--- src/rtl/axi_mem_arbiter.sv ---
// 2:1 AXI4 arbiter sharing one memory channel between icache and dcache refill.
// AR/AW are registered round-robin; R/B route by prepended ID bit; W follows AW order.
module axi_mem_arbiter #(
    parameter int DW  = 128,
    parameter int AW  = 32,
    parameter int IDW = 3,
    parameter int WQ  = 4
) (
    input  logic                           clock,
    input  logic                           reset,
    input  logic [1:0]                     m_ar_valid,
    output logic [1:0]                     m_ar_ready,
    input  logic [2*(IDW+AW+13)-1:0]       m_ar_bits,
    output logic [1:0]                     m_r_valid,
    input  logic [1:0]                     m_r_ready,
    output logic [IDW+DW+2:0]              m_r_bits,
    input  logic [1:0]                     m_aw_valid,
    output logic [1:0]                     m_aw_ready,
    input  logic [2*(IDW+AW+13)-1:0]       m_aw_bits,
    input  logic [1:0]                     m_w_valid,
    output logic [1:0]                     m_w_ready,
    input  logic [2*(DW+DW/8+1)-1:0]       m_w_bits,
    output logic [1:0]                     m_b_valid,
    input  logic [1:0]                     m_b_ready,
    output logic [IDW+1:0]                 m_b_bits,
    output logic                           s_ar_valid,
    input  logic                           s_ar_ready,
    output logic [IDW+AW+13:0]             s_ar_bits,
    input  logic                           s_r_valid,
    output logic                           s_r_ready,
    input  logic [IDW+DW+3:0]              s_r_bits,
    output logic                           s_aw_valid,
    input  logic                           s_aw_ready,
    output logic [IDW+AW+13:0]             s_aw_bits,
    output logic                           s_w_valid,
    input  logic                           s_w_ready,
    output logic [DW+DW/8:0]               s_w_bits,
    input  logic                           s_b_valid,
    output logic                           s_b_ready,
    input  logic [IDW+2:0]                 s_b_bits
);

    localparam int ABW = IDW + AW + 13;
    localparam int WBW = DW + DW / 8 + 1;
    localparam int PW  = (WQ > 1) ? $clog2(WQ) : 1;
    localparam int CW  = $clog2(WQ + 1);

    function automatic logic [PW-1:0] ptr_inc(input logic [PW-1:0] p);
        return (p == PW'(WQ - 1)) ? '0 : p + 1'b1;
    endfunction

    logic           ar_valid_q, ar_valid_d;
    logic [ABW:0]   ar_bits_q, ar_bits_d;
    logic           ar_rr_q, ar_rr_d;
    logic           ar_free, ar_gnt, ar_hs;

    logic           aw_valid_q, aw_valid_d;
    logic [ABW:0]   aw_bits_q, aw_bits_d;
    logic           aw_rr_q, aw_rr_d;
    logic           aw_free, aw_gnt, aw_hs, aw_room;
    logic [CW:0]    aw_inflight;

    logic [WQ-1:0]  wq_mem_q, wq_mem_d;
    logic [PW-1:0]  wq_wp_q, wq_wp_d;
    logic [PW-1:0]  wq_rp_q, wq_rp_d;
    logic [CW-1:0]  wq_cnt_q, wq_cnt_d;
    logic           wq_push, wq_empty, w_head, w_pop;

    logic           r_sel, b_sel;

    always_comb begin
        ar_free    = ~ar_valid_q | s_ar_ready;
        ar_gnt     = m_ar_valid[ar_rr_q] ? ar_rr_q : ~ar_rr_q;
        m_ar_ready = 2'b00;
        m_ar_ready[ar_gnt] = ar_free & ~reset;
        ar_hs      = m_ar_valid[ar_gnt] & ar_free & ~reset;
        ar_valid_d = ar_valid_q & ~s_ar_ready;
        ar_bits_d  = ar_bits_q;
        ar_rr_d    = ar_rr_q;
        if (ar_hs) begin
            ar_valid_d = 1'b1;
            ar_bits_d  = {ar_gnt, ar_gnt ? m_ar_bits[2*ABW-1:ABW]
                                         : m_ar_bits[ABW-1:0]};
            ar_rr_d    = ~ar_gnt;
        end
    end

    // An AW still sitting in the output register will claim a FIFO slot too.
    always_comb begin
        aw_inflight = {1'b0, wq_cnt_q} + {{CW{1'b0}}, aw_valid_q};
        aw_room     = aw_inflight < (CW+1)'(WQ);
        aw_free     = (~aw_valid_q | s_aw_ready) & aw_room;
        aw_gnt      = m_aw_valid[aw_rr_q] ? aw_rr_q : ~aw_rr_q;
        m_aw_ready  = 2'b00;
        m_aw_ready[aw_gnt] = aw_free & ~reset;
        aw_hs       = m_aw_valid[aw_gnt] & aw_free & ~reset;
        aw_valid_d  = aw_valid_q & ~s_aw_ready;
        aw_bits_d   = aw_bits_q;
        aw_rr_d     = aw_rr_q;
        if (aw_hs) begin
            aw_valid_d = 1'b1;
            aw_bits_d  = {aw_gnt, aw_gnt ? m_aw_bits[2*ABW-1:ABW]
                                         : m_aw_bits[ABW-1:0]};
            aw_rr_d    = ~aw_gnt;
        end
    end

    always_comb begin
        wq_empty  = (wq_cnt_q == '0);
        w_head    = wq_mem_q[wq_rp_q];
        s_w_bits  = w_head ? m_w_bits[2*WBW-1:WBW] : m_w_bits[WBW-1:0];
        s_w_valid = 1'b0;
        m_w_ready = 2'b00;
        if (!wq_empty && !reset) begin
            s_w_valid         = m_w_valid[w_head];
            m_w_ready[w_head] = s_w_ready;
        end
        w_pop = s_w_valid & s_w_ready & s_w_bits[0];
    end

    always_comb begin
        wq_push  = aw_valid_q & s_aw_ready;
        wq_mem_d = wq_mem_q;
        wq_wp_d  = wq_wp_q;
        wq_rp_d  = wq_rp_q;
        wq_cnt_d = wq_cnt_q;
        if (wq_push) begin
            wq_mem_d[wq_wp_q] = aw_bits_q[ABW];
            wq_wp_d           = ptr_inc(wq_wp_q);
        end
        if (w_pop) begin
            wq_rp_d = ptr_inc(wq_rp_q);
        end
        unique case ({wq_push, w_pop})
            2'b10:   wq_cnt_d = wq_cnt_q + 1'b1;
            2'b01:   wq_cnt_d = wq_cnt_q - 1'b1;
            default: wq_cnt_d = wq_cnt_q;
        endcase
    end

    always_comb begin
        r_sel      = s_r_bits[IDW+DW+3];
        m_r_valid  = 2'b00;
        m_r_valid[r_sel] = s_r_valid & ~reset;
        s_r_ready  = m_r_ready[r_sel] & ~reset;
        m_r_bits   = s_r_bits[IDW+DW+2:0];
        b_sel      = s_b_bits[IDW+2];
        m_b_valid  = 2'b00;
        m_b_valid[b_sel] = s_b_valid & ~reset;
        s_b_ready  = m_b_ready[b_sel] & ~reset;
        m_b_bits   = s_b_bits[IDW+1:0];
    end

    assign s_ar_valid = ar_valid_q;
    assign s_ar_bits  = ar_bits_q;
    assign s_aw_valid = aw_valid_q;
    assign s_aw_bits  = aw_bits_q;

    always_ff @(posedge clock) begin
        if (reset) begin
            ar_valid_q <= 1'b0;
            ar_bits_q  <= '0;
            ar_rr_q    <= 1'b0;
            aw_valid_q <= 1'b0;
            aw_bits_q  <= '0;
            aw_rr_q    <= 1'b0;
            wq_mem_q   <= '0;
            wq_wp_q    <= '0;
            wq_rp_q    <= '0;
            wq_cnt_q   <= '0;
        end else begin
            ar_valid_q <= ar_valid_d;
            ar_bits_q  <= ar_bits_d;
            ar_rr_q    <= ar_rr_d;
            aw_valid_q <= aw_valid_d;
            aw_bits_q  <= aw_bits_d;
            aw_rr_q    <= aw_rr_d;
            wq_mem_q   <= wq_mem_d;
            wq_wp_q    <= wq_wp_d;
            wq_rp_q    <= wq_rp_d;
            wq_cnt_q   <= wq_cnt_d;
        end
    end

endmodule

--- config.mk ---
export PLATFORM = ihp-sg13g2
export DESIGN_NAME = axi_mem_arbiter
export DESIGN_NICKNAME = d
export VERILOG_FILES = /design/src/rtl/axi_mem_arbiter.sv
export SDC_FILE = /design/constraint.sdc
export NUM_CORES = 1
export LEC_CHECK = 0
export ABC_AREA = 1
export BUFFER_PORTS_ARGS = -buffer_cell sg13g2_buf_4
export CORE_AREA = 20 20 335 338
export CTS_BUF_LIST = sg13g2_buf_8 sg13g2_buf_16
export CTS_CLUSTER_SIZE = 6
export DETAILED_ROUTE_END_ITERATION = 8
export DIE_AREA = 0 0 355 358
export GPL_ROUTABILITY_DRIVEN = 0
export PLACE_DENSITY = 0.48
export SLEW_MARGIN = 20
export SYNTH_ARGS = -nofsm -noshare
export SYNTH_HDL_FRONTEND = slang
export SYNTH_SLANG_ARGS = --single-unit
--- constraint.sdc ---
create_clock -name clock -period 1.6 [get_ports clock]
set_clock_uncertainty 0.15 [all_clocks]
set_input_delay 0.08 -clock clock [delete_from_list [all_inputs] [get_ports clock]]
set_output_delay 0.08 -clock clock [all_outputs]
set_load 0.02 [all_outputs]
### Yosys cells after proc, flatten, opt, wreduce, memory -nomap -nowiden

Index checks and enable logic that the tools add are counted.

| cells by class | value |
|---|---|
| reductions and logical operators | 11 |
| magnitude comparators | 16 |
| equality and inequality tests | 4 |
| add/sub/neg operators | 5 |
| muxes and demuxes | 41 |
| bitwise logic cells | 32 |

Operators by type and width:

| cell | count |
|---|---|
| 2-to-1 mux 145 bit | 1 |
| 2-to-1 mux 48 bit | 2 |
| 2-to-1 mux 1 bit | 26 |
| bitwise AND 1 bit | 16 |
| less-than comparator 1 x 2 -> 1 bit (second input constant) | 7 |
| bitwise AND 2 bit | 5 |
| NOT 1 bit | 9 |
| logical AND 1 bit | 7 |
| == test 2 bit (second input constant) | 3 |
| less-than comparator 2 x 3 -> 1 bit (second input constant) | 2 |
| 2-to-1 mux 2 bit | 3 |
| case mux 3 bit (2 select lines) | 1 |
| demux 1 bit (select 1 bit) | 5 |
| >= comparator 1 bit (second input constant) | 5 |
| adder 2 x 1 -> 2 bit (second input constant) | 2 |
| adder 3 x 1 -> 4 bit | 1 |
| bitwise mux 4 bit | 1 |
| less-than comparator 4 x 3 -> 1 bit (second input constant) | 1 |
| adder 3 x 1 -> 3 bit (second input constant) | 1 |
| logical NOT 3 bit | 1 |
| subtractor 3 x 1 -> 3 bit (second input constant) | 1 |
| binary-select mux 1 bit (select 2 bit) | 1 |
| demux 1 bit (select 2 bit) | 1 |
| == test 2 x 1 -> 1 bit (second input constant) | 1 |
| 4 further kinds | 6 |

| word-level totals | value |
|---|---|
| bits in registers | 113 |
| input bits | 640 |
| output and inout bits | 397 |

### Depth between registers and ports, before layout

Gate-level depths: netlist of the first run.

| depth | value |
|---|---|
| depth after elaboration | 9 |
| mapped depth | 12 |
| gate-level depth less buffers | 12 |

### Worst setup path before layout of the first run

OpenSTA, ideal clock, no wires.

| timing | value |
|---|---|
| kind | register to output |
| start point | reg wq_rp_q[0] |
| end point | out s_w_bits[100] |
| stages on the path, launching flop included | 9 |
| path slack | 0.316 ns |
| arrival time | 1.054 ns |
| cells stage by stage | dfrbpq_1 inv_2 nand2_2 nand3_1 nand2_2 buf_4 buf_4 buf_4 mux2_1 |

| on the way | value |
|---|---|
| word-level cells in the longest chain between the ends | 3 |

Ends and longest elaborated chain:

| what | line | text |
|---|---|---|
| start: declaration | 65 | `logic [PW-1:0] wq_rp_q, wq_rp_d;` |
| start signal: assignment | 180 | `wq_rp_q <= wq_rp_d;` |
| binary-select mux 1 bit (select 2 bit) | 110 | `w_head = wq_mem_q[wq_rp_q];` |
| 2-to-1 mux 1 bit (implied by the code) | 110 |  |
| 2-to-1 mux 145 bit | 111 | `s_w_bits = w_head ? m_w_bits[2*WBW-1:WBW] : m_w_bits[WBW-1:0];` |
| end: declaration | 37 | `output logic [DW+DW/8:0] s_w_bits,` |

Every way passes these cells. The select of a mux whose other input is x is not followed.

### Worst setup path after layout of the first run

| timing | value |
|---|---|
| start point | reg wq_rp_q[0] |
| end point | out s_w_bits[127] |

The elaborated chain is that of the path after synthesis.

==> results of run 1 <==
==> sequential cells by signal, indices dropped and copies added (netlist names) <==
| signal | cells |
|---|---|
| s_aw_bits | 49 |
| s_ar_valid | 1 |
| wq_rp_q | 2 |
| ar_rr_q | 1 |
| s_ar_bits | 49 |
| wq_wp_q | 2 |
| s_aw_valid | 1 |
| wq_cnt_q | 3 |
| aw_rr_q | 1 |
| wq_mem_q | 4 |
==> cells in the final DEF, fill, tap and decap left out, types with 10 or more instances in the layout <==
cell                  Yosys  routed
sg13g2_buf_2             21      19
sg13g2_nand3_1           10      10
sg13g2_mux2_1           144     107
sg13g2_nor2b_1           37      37
sg13g2_dlygate4sd3_1      0     200
sg13g2_buf_4              9     743
sg13g2_buf_8              8      51
sg13g2_mux2_2             0      37
sg13g2_a22oi_1           61      61
sg13g2_nor3_1            14      14
sg13g2_nand2_1           84      83
sg13g2_tiehi              1     113
sg13g2_nor2_1            51      50
sg13g2_inv_1             23      38
sg13g2_buf_1            161      76
sg13g2_buf_16             0      58
sg13g2_dfrbpq_1         113     111
sg13g2_a21oi_1           72      70
sg13g2_a221oi_1          37      37
==> cell families (layout without fill, tap and decap cells) <==
| family | Yosys count | in the layout | share of synthesized area (%) |
|---|---|---|---|
| muxes | 144 | 144 | 19.08 |
| DFF | 113 | 113 | 40.42 |
| xor gates and xnor gates | 2 | 2 | 0.2120 |
| and+or+nand+nor | 216 | 216 | 12.73 |
| other | 1 | 113 | 0.05299 |
| buffers and inverters | 226 | 1190 | 13.38 |
| AOI/OAI and AO/OA | 178 | 178 | 14.13 |
==> final cells by class <==
| type | count | area, um^2 |
|---|---|---|
| clock inverter | 15 | 81.65 |
| tie | 113 | 820.1 |
| clock buffer | 49 | 2223 |
| inverter | 27 | 161.5 |
| fill | 6384 | 67000 |
| sequential | 113 | 5539 |
| timing repair buffer | 1099 | 16400 |
| multi-input combinational | 540 | 6414 |
==> per-stage QoR <==
| stage | setup WS [ns] | instances | hold slack (ns) |
|---|---|---|---|
| 6_report | -0.09071 | 1956 | 0.01002 |
| 5_1_grt | -0.1624 | 1956 | 0.01016 |
| 4_1_cts | -0.09694 | 1946 | 0.01008 |
| 3_5_place_dp | -0.03063 | 1665 | 0.01008 |
| 3_3_place_gp | 0.09100 | 1663 | 0.01008 |
| 2_1_floorplan | 0.3162 | 992 | 0.04447 |
==> power breakdown <==
| group | switching (W) | total (W) | internal [W] |
|---|---|---|---|
| logic | 0.00134 | 0.00316 | 0.00182 |
| registers | 0.0000922 | 0.00418 | 0.00409 |
| clock network | 0.00153 | 0.00599 | 0.00446 |
| total | 0.00296 | 0.0133 | 0.0104 |
==> what timing repair did <==
item,in CTS,in global routing
gates resized for setup,78,80
pin swaps,5,11
hold buffers,199,3
setup buffers,19,17
setup endpoints to repair,141,231
endpoints found under the hold margin,107,6
==> worst max-delay path, cell delays in order (launching register included) <==
cell and delay [ns]:
sg13g2_dfrbpq_2 0.21, sg13g2_inv_4 0.04, sg13g2_nand2_2 0.03, sg13g2_nand3_1 0.12
sg13g2_nand2_2 0.08, sg13g2_buf_8 0.10, sg13g2_buf_16 0.08, sg13g2_buf_16 0.07
sg13g2_buf_16 0.07, sg13g2_buf_1 0.07, sg13g2_mux2_1 0.20, sg13g2_buf_8 0.10
==> metal layers <==
metal,vias up,global-route usage (%),part of all wire [%]
Metal1,5071,-,-
Metal2,5250,20.89,44
Metal3,231,19.02,53
Metal4,12,0.4132,2.4
Metal5,-,0.02396,0.094
==> worst paths after layout <==
path / slack, ns / from / end
setup / recovery: -0.09 / wq_rp_q[0]$_SDFFE_PP0P_ / s_w_bits[127]
hold / removal: 0.01 / s_r_bits[88] / m_r_bits[88]
setup reg to reg: 0.06 / wq_rp_q[0]$_SDFFE_PP0P_ / wq_cnt_q[1]$_SDFFE_PP0P_
hold reg to reg: 0.15 / wq_mem_q[1]$_SDFFE_PP0P_ / wq_mem_q[1]$_SDFFE_PP0P_
==> Implementation_results.wiki, run 1 <==
{| class="wikitable"
! Metric !! Value
|-
| Status || finished, violations left
|-
| Violations in the final reports || max-fanout violations, negative setup slack
|-
| Clock Root Buffer || sg13g2_buf_16
|-
| Antenna Cells || 0
|-
| Kind of start point of the critical path || flip-flop
|-
| Inserted Clock Buffers || 49
|-
| Initial core utilization || 13.89%
|-
| Cell types with the largest area share after synthesis || sg13g2_dfrbpq_1 40%, sg13g2_mux2_1 19%, sg13g2_buf_1 8.5%, sg13g2_a22oi_1 4.8%, sg13g2_a21oi_1 4.8%
|-
| TritonCTS clock tree || done
|-
| Total global routing track utilization || 10.06%
|-
| Wire length the detailed router placed on Metal2 || 45010 um
|-
| Final critical-path share of the clock period || 105.7%
|-
| Maximum clock frequency || 591.5 MHz
|-
| First-pass GRT wire length || 129500 um
|-
| Syn Std Cell Area || 13700 um^2
|-
| Clock-pin slew of the registers on the worst-case setup and hold paths || 0.02 ns
|-
| Critical setup path kind || flip-flop to output port
|-
| Worst supply voltage drop on vdd || 8001 uV
|-
| Count of pins on the block boundary || 1037
|-
| Number of warnings issued by yosys || 1
|-
| CTS H-Tree Depth || 5
|-
| Total number of clock tree sinks || 113
|-
| Commonest cells in the synthesized netlist || 161 x sg13g2_buf_1, 144 x sg13g2_mux2_1, 113 x sg13g2_dfrbpq_1
|-
| Top cell type by total area after synthesis || sg13g2_dfrbpq_1
|-
| Final max-slew violation count || 0
|-
| Unrepaired setup endpoints after global routing || true
|-
| Drt wl/cell || 52.16 um
|-
| Static power due to leakage || 4557 nW
|-
| Pwr Total || 0.01333 W
|-
| Final setup fails || 102
|-
| Growth of design area from synthesis to finish || 131.0%
|-
| Kind of capture point of the worst setup path || output port
|-
| Core area || 98640 um^2
|-
| Reported max-cap violation count || 0
|-
| Placed standard-cell area || 24880 um^2
|-
| Estimated wirelength of the detail-placed design || 90520 um
|-
| FF+latch count, synth || 113
|-
| Power per standard cell area || 421.4 nW/um^2
|-
| Final-report hold violation count || 0
|-
| Metal3 wire len || 54480 um
|-
| Worst Slack Setup Final || -0.09071 ns
|-
| Violation count after the first detailed-route iteration || 581
|-
| Post-synth top area share || 40.42%
|-
| Average footprint of a synthesized cell || 15.57 um^2
|-
| Nets@finish || 2583
|-
| Required arrival time at the worst endpoint || 1.37 ns
|-
| Sequential fraction of the synthesis area || 40.42%
|-
| Cells after synthesis || 880
|-
| Site Rows || 83
|-
| Count of vias placed by the detailed router || 10560
|-
| Most numerous cell in the Yosys netlist || sg13g2_buf_1
|-
| Iteration count of the initial detailed-routing pass || 5
|-
| Max FO, Critical Path || 8
|-
| Number of max-fanout violations in the final report || 1
|-
| Post-route DRC || 0
|-
| Largest net degree at the start of global routing || 17
|-
| Gr ovfl total || 0
|-
| Post-DRT Antenna Nets || 0
|-
| Cell count of the worst hold path || 0
|-
| Total negative slack || -3.184 ns
|-
| Arrival time at the worst endpoint || 1.46 ns
|-
| # Taps || 0
|-
| CTS max path bufs || 3
|-
| Cell variety after synth || 26
|-
| Count of cells along the worst register-to-register path || 11
|-
| Input/output buffers || 758
|-
| Via count of the first global-routing pass || 11890
|-
| Transition time at the pin with the least slew margin || 0.2307 ns
|-
| Number of vias per cell after detailed routing || 5.401
|-
| Most common flop cell mapped by yosys || sg13g2_dfrbpq_1
|-
| Hold/Removal Path Class || input port to output port
|-
| Vertical die dimension || 358 um
|-
| Die outline width || 355 um
|-
| Metal4 wire len || 2438 um
|-
| Post-route standard cell area excluding fillers || 31640 um^2
|-
| Fraction of final layout cells sized beyond drive strength 1 || 47.65%
|-
| Post-layout min period || 1.691 ns
|-
| Final core utilization || 32.08%
|-
| Max-slew headroom || 90.80%
|-
| Post-detailed-routing wire length || 102000 um
|-
| Area of the die || 127100 um^2
|-
| Clock latency reported for the late side of the worst-skew pair || 0.29 ns
|-
| Initial antenna violation count || 0
|}
Power figures use the tool's default switching activity.
==> inputs of run 2 (changes only) <==
clock period = 2.15 ns   (was 1.6 ns; I/O delays follow)
==> run 2 against run 1 <==
  * The flow finishes with violations (max-fanout violations)
  * Sequential power decreased by 26%
  * Register-to-register slack improved by 0.16 ns
  * Global-route usage decreased by 0.20 points
  * Critical path depth increased by 1
  * Combinational power decreased by 28%
  * Sequential share of layout area increased by 0.78 points
  * Utilization decreased by 1.4 points
  * Final cell count decreased by 1.9%
  * Critical path type is now input port to flip-flop
==> Implementation_results.wiki, run 2 (synthesis results as in run 1) <==
{| class="wikitable"
! Metric !! Value
|-
| Static power due to leakage || 4611 nW (+1.2%)
|-
| Reported max-cap violation count || 0 (unchanged)
|-
| Number of max-fanout violations in the final report || 1 (unchanged)
|-
| Transition time at the pin with the least slew margin || 0.2893 ns (+0.05859 ns)
|-
| Antenna Cells || 0 (unchanged)
|-
| Final-report hold violation count || 0 (unchanged)
|-
| Worst Slack Setup Final || 0.1020 ns (+0.1927 ns)
|-
| Dpl cells || 1650 (-0.90%)
|-
| Post-route standard cell area excluding fillers || 30260 um^2 (-4.3%)
|-
| Estimated wirelength of the detail-placed design || 90530 um (about the same)
|-
| Hold/Removal Path Class || input port to output port
|-
| Arrival time at the worst endpoint || 2.07 ns (+0.61 ns)
|-
| TritonCTS clock tree || done
|-
| Worst supply voltage drop on vdd || 9422 uV (+18%)
|-
| Number of standard cells in the layout, taps in and fillers out || 1919 (-1.9%)
|-
| Vertical die dimension || 358 um (unchanged)
|-
| Unrepaired setup endpoints after global routing || false
|-
| Drt wl/cell || 52.23 um (+0.13%)
|-
| Required arrival time at the worst endpoint || 2.17 ns (+0.80 ns)
|-
| Fraction of final layout cells sized beyond drive strength 1 || 44.19% (-3.5 points)
|-
| Count of vias placed by the detailed router || 10210 (-3.4%)
|-
| Input/output buffers || 758 (unchanged)
|-
| Initial core utilization || 13.89% (unchanged)
|-
| Pwr Total || 0.009832 W (-26%)
|-
| Inserted Clock Buffers || 49 (unchanged)
|-
| Violations in the final reports || max-fanout violations
|-
| Setup Slack @ Placement || 0.4611 ns (+0.4917 ns)
|-
| Site Rows || 83 (unchanged)
|-
| Nets@finish || 2546 (-1.4%)
|-
| Total global routing track utilization || 9.857% (-0.20 points)
|-
| Gr ovfl total || 0 (unchanged)
|-
| Initial antenna violation count || 0 (unchanged)
|-
| Final max-slew violation count || 0 (unchanged)
|-
| Clock Root Buffer || sg13g2_buf_16
|-
| Area of the die || 127100 um^2 (unchanged)
|-
| Sequential Area || 5536 um^2 (about the same)
|-
| Via count of the first global-routing pass || 11420 (-4.0%)
|-
| Core area || 98640 um^2 (unchanged)
|-
| Count of filler cells inserted in the layout || 6475 (+1.4%)
|-
| CTS max path bufs || 3 (unchanged)
|-
| CTS H-Tree Depth || 5 (unchanged)
|-
| Die outline width || 355 um (unchanged)
|-
| Kind of capture point of the worst setup path || flip-flop
|-
| Post-DRT Antenna Nets || 0 (unchanged)
|-
| Post-route DRC || 0 (unchanged)
|-
| Total negative slack || 0 ns (+3.184 ns)
|-
| Kind of start point of the critical path || input port
|-
| First-pass GRT wire length || 126300 um (-2.4%)
|-
| Power per standard cell area || 324.9 nW/um^2 (-23%)
|-
| Final critical-path share of the clock period || 95.26%
|-
| Max FO, Critical Path || 8 (unchanged)
|-
| Status || finished, violations left
|-
| Violation count after the first detailed-route iteration || 510 (-12%)
|-
| Clock latency reported for the late side of the worst-skew pair || 0.29 ns (about the same)
|-
| Post-detailed-routing wire length || 100200 um (-1.8%)
|-
| Number of vias per cell after detailed routing || 5.320 (-1.5%)
|-
| Multi-input gate area || 6323 um^2 (-1.4%)
|-
| Maximum clock frequency || 488.3 MHz
|-
| Count of pins on the block boundary || 1037 (unchanged)
|-
| # Taps || 0 (unchanged)
|-
| Placed standard-cell area || 24650 um^2 (-0.94%)
|-
| Critical setup path kind || input port to flip-flop
|-
| Total number of clock tree sinks || 113 (unchanged)
|-
| Most common cell after layout, fill and taps aside || sg13g2_buf_4
|-
| Most used cells in the layout excluding fill and tap cells || 758 x sg13g2_buf_4, 197 x sg13g2_dlygate4sd3_1, 144 x sg13g2_mux2_1
|-
| Post-layout min period || 2.048 ns
|-
| Growth of design area from synthesis to finish || 120.9%
|-
| Final setup fails || 0 (-100%)
|-
| Largest net degree at the start of global routing || 17 (unchanged)
|-
| Max-slew headroom || 88.46% (-2.3 points)
|-
| Iteration count of the initial detailed-routing pass || 7 (+2)
|-
| Clock-pin slew of the registers on the worst-case setup and hold paths || 0.02 ns (about the same)
|}
[run 2: cell type report]
class	instances	area share, %
inverter	27	0.5096
clock inverter	15	0.2698
multi-input combinational	540	20.89
sequential	113	18.29
clock buffer	49	7.344
timing repair buffer	1062	49.98
tie	113	2.710
[run 2: power breakdown]
part,internal [W],switching (W)
registers,0.00304,0.0000665
clock network,0.00332,0.00115
logic,0.00130,0.000954
[run 2: per-layer routing]
| layer | vias up | wire (um) | global-route usage, % |
|---|---|---|---|
| Metal1 | 4989 | - | - |
| Metal2 | 5044 | 43450 | 19.88 |
| Metal3 | 175 | 54320 | 19.00 |
| Metal4 | 2 | 2396 | 0.5564 |
| Metal5 | - | 63 | 0.02130 |
[run 2: timing repair]
action	in CTS	in global routing
setup endpoints to repair	0	70
endpoints found under the hold margin	101	0
resized for setup	0	8
hold buffers	197	0
setup buffers	0	8
[run 2: critical path: stages]
cell and delay, ns:
sg13g2_dlygate4sd3_1 0.38, sg13g2_buf_4 0.11, sg13g2_nand2b_1 0.08, sg13g2_nand3_1 0.10
sg13g2_a21oi_2 0.14, sg13g2_nand2_2 0.12, sg13g2_buf_1 0.14, sg13g2_buf_1 0.16
sg13g2_buf_2 0.16, sg13g2_a22oi_1 0.11, sg13g2_a21oi_1 0.07, sg13g2_dlygate4sd3_1 0.39
[run 2: through the flow]
step | hold slack [ns] | utilization (%)
CTS | 0.02670 | 30.59
global route | 0.06516 | 30.68
detailed placement | 0.06508 | 24.99
finish | 0.06502 | 30.68
floorplan | 0.07197 | -
global placement | 0.06508 | 24.99
[run 2: worst paths after layout]
check,from,endpoint,slack [ns],depth (start not counted)
worst max-delay path,s_aw_ready,s_aw_bits[33]$_SDFFE_PP0P_,0.10,12
worst min-delay path,s_r_bits[25],m_r_bits[25],0.07,0
worst max register to register,s_aw_valid$_SDFF_PP0_,s_aw_bits[33]$_SDFFE_PP0P_,0.22,10
worst min register to register,wq_mem_q[1]$_SDFFE_PP0P_,wq_mem_q[1]$_SDFFE_PP0P_,0.16,2
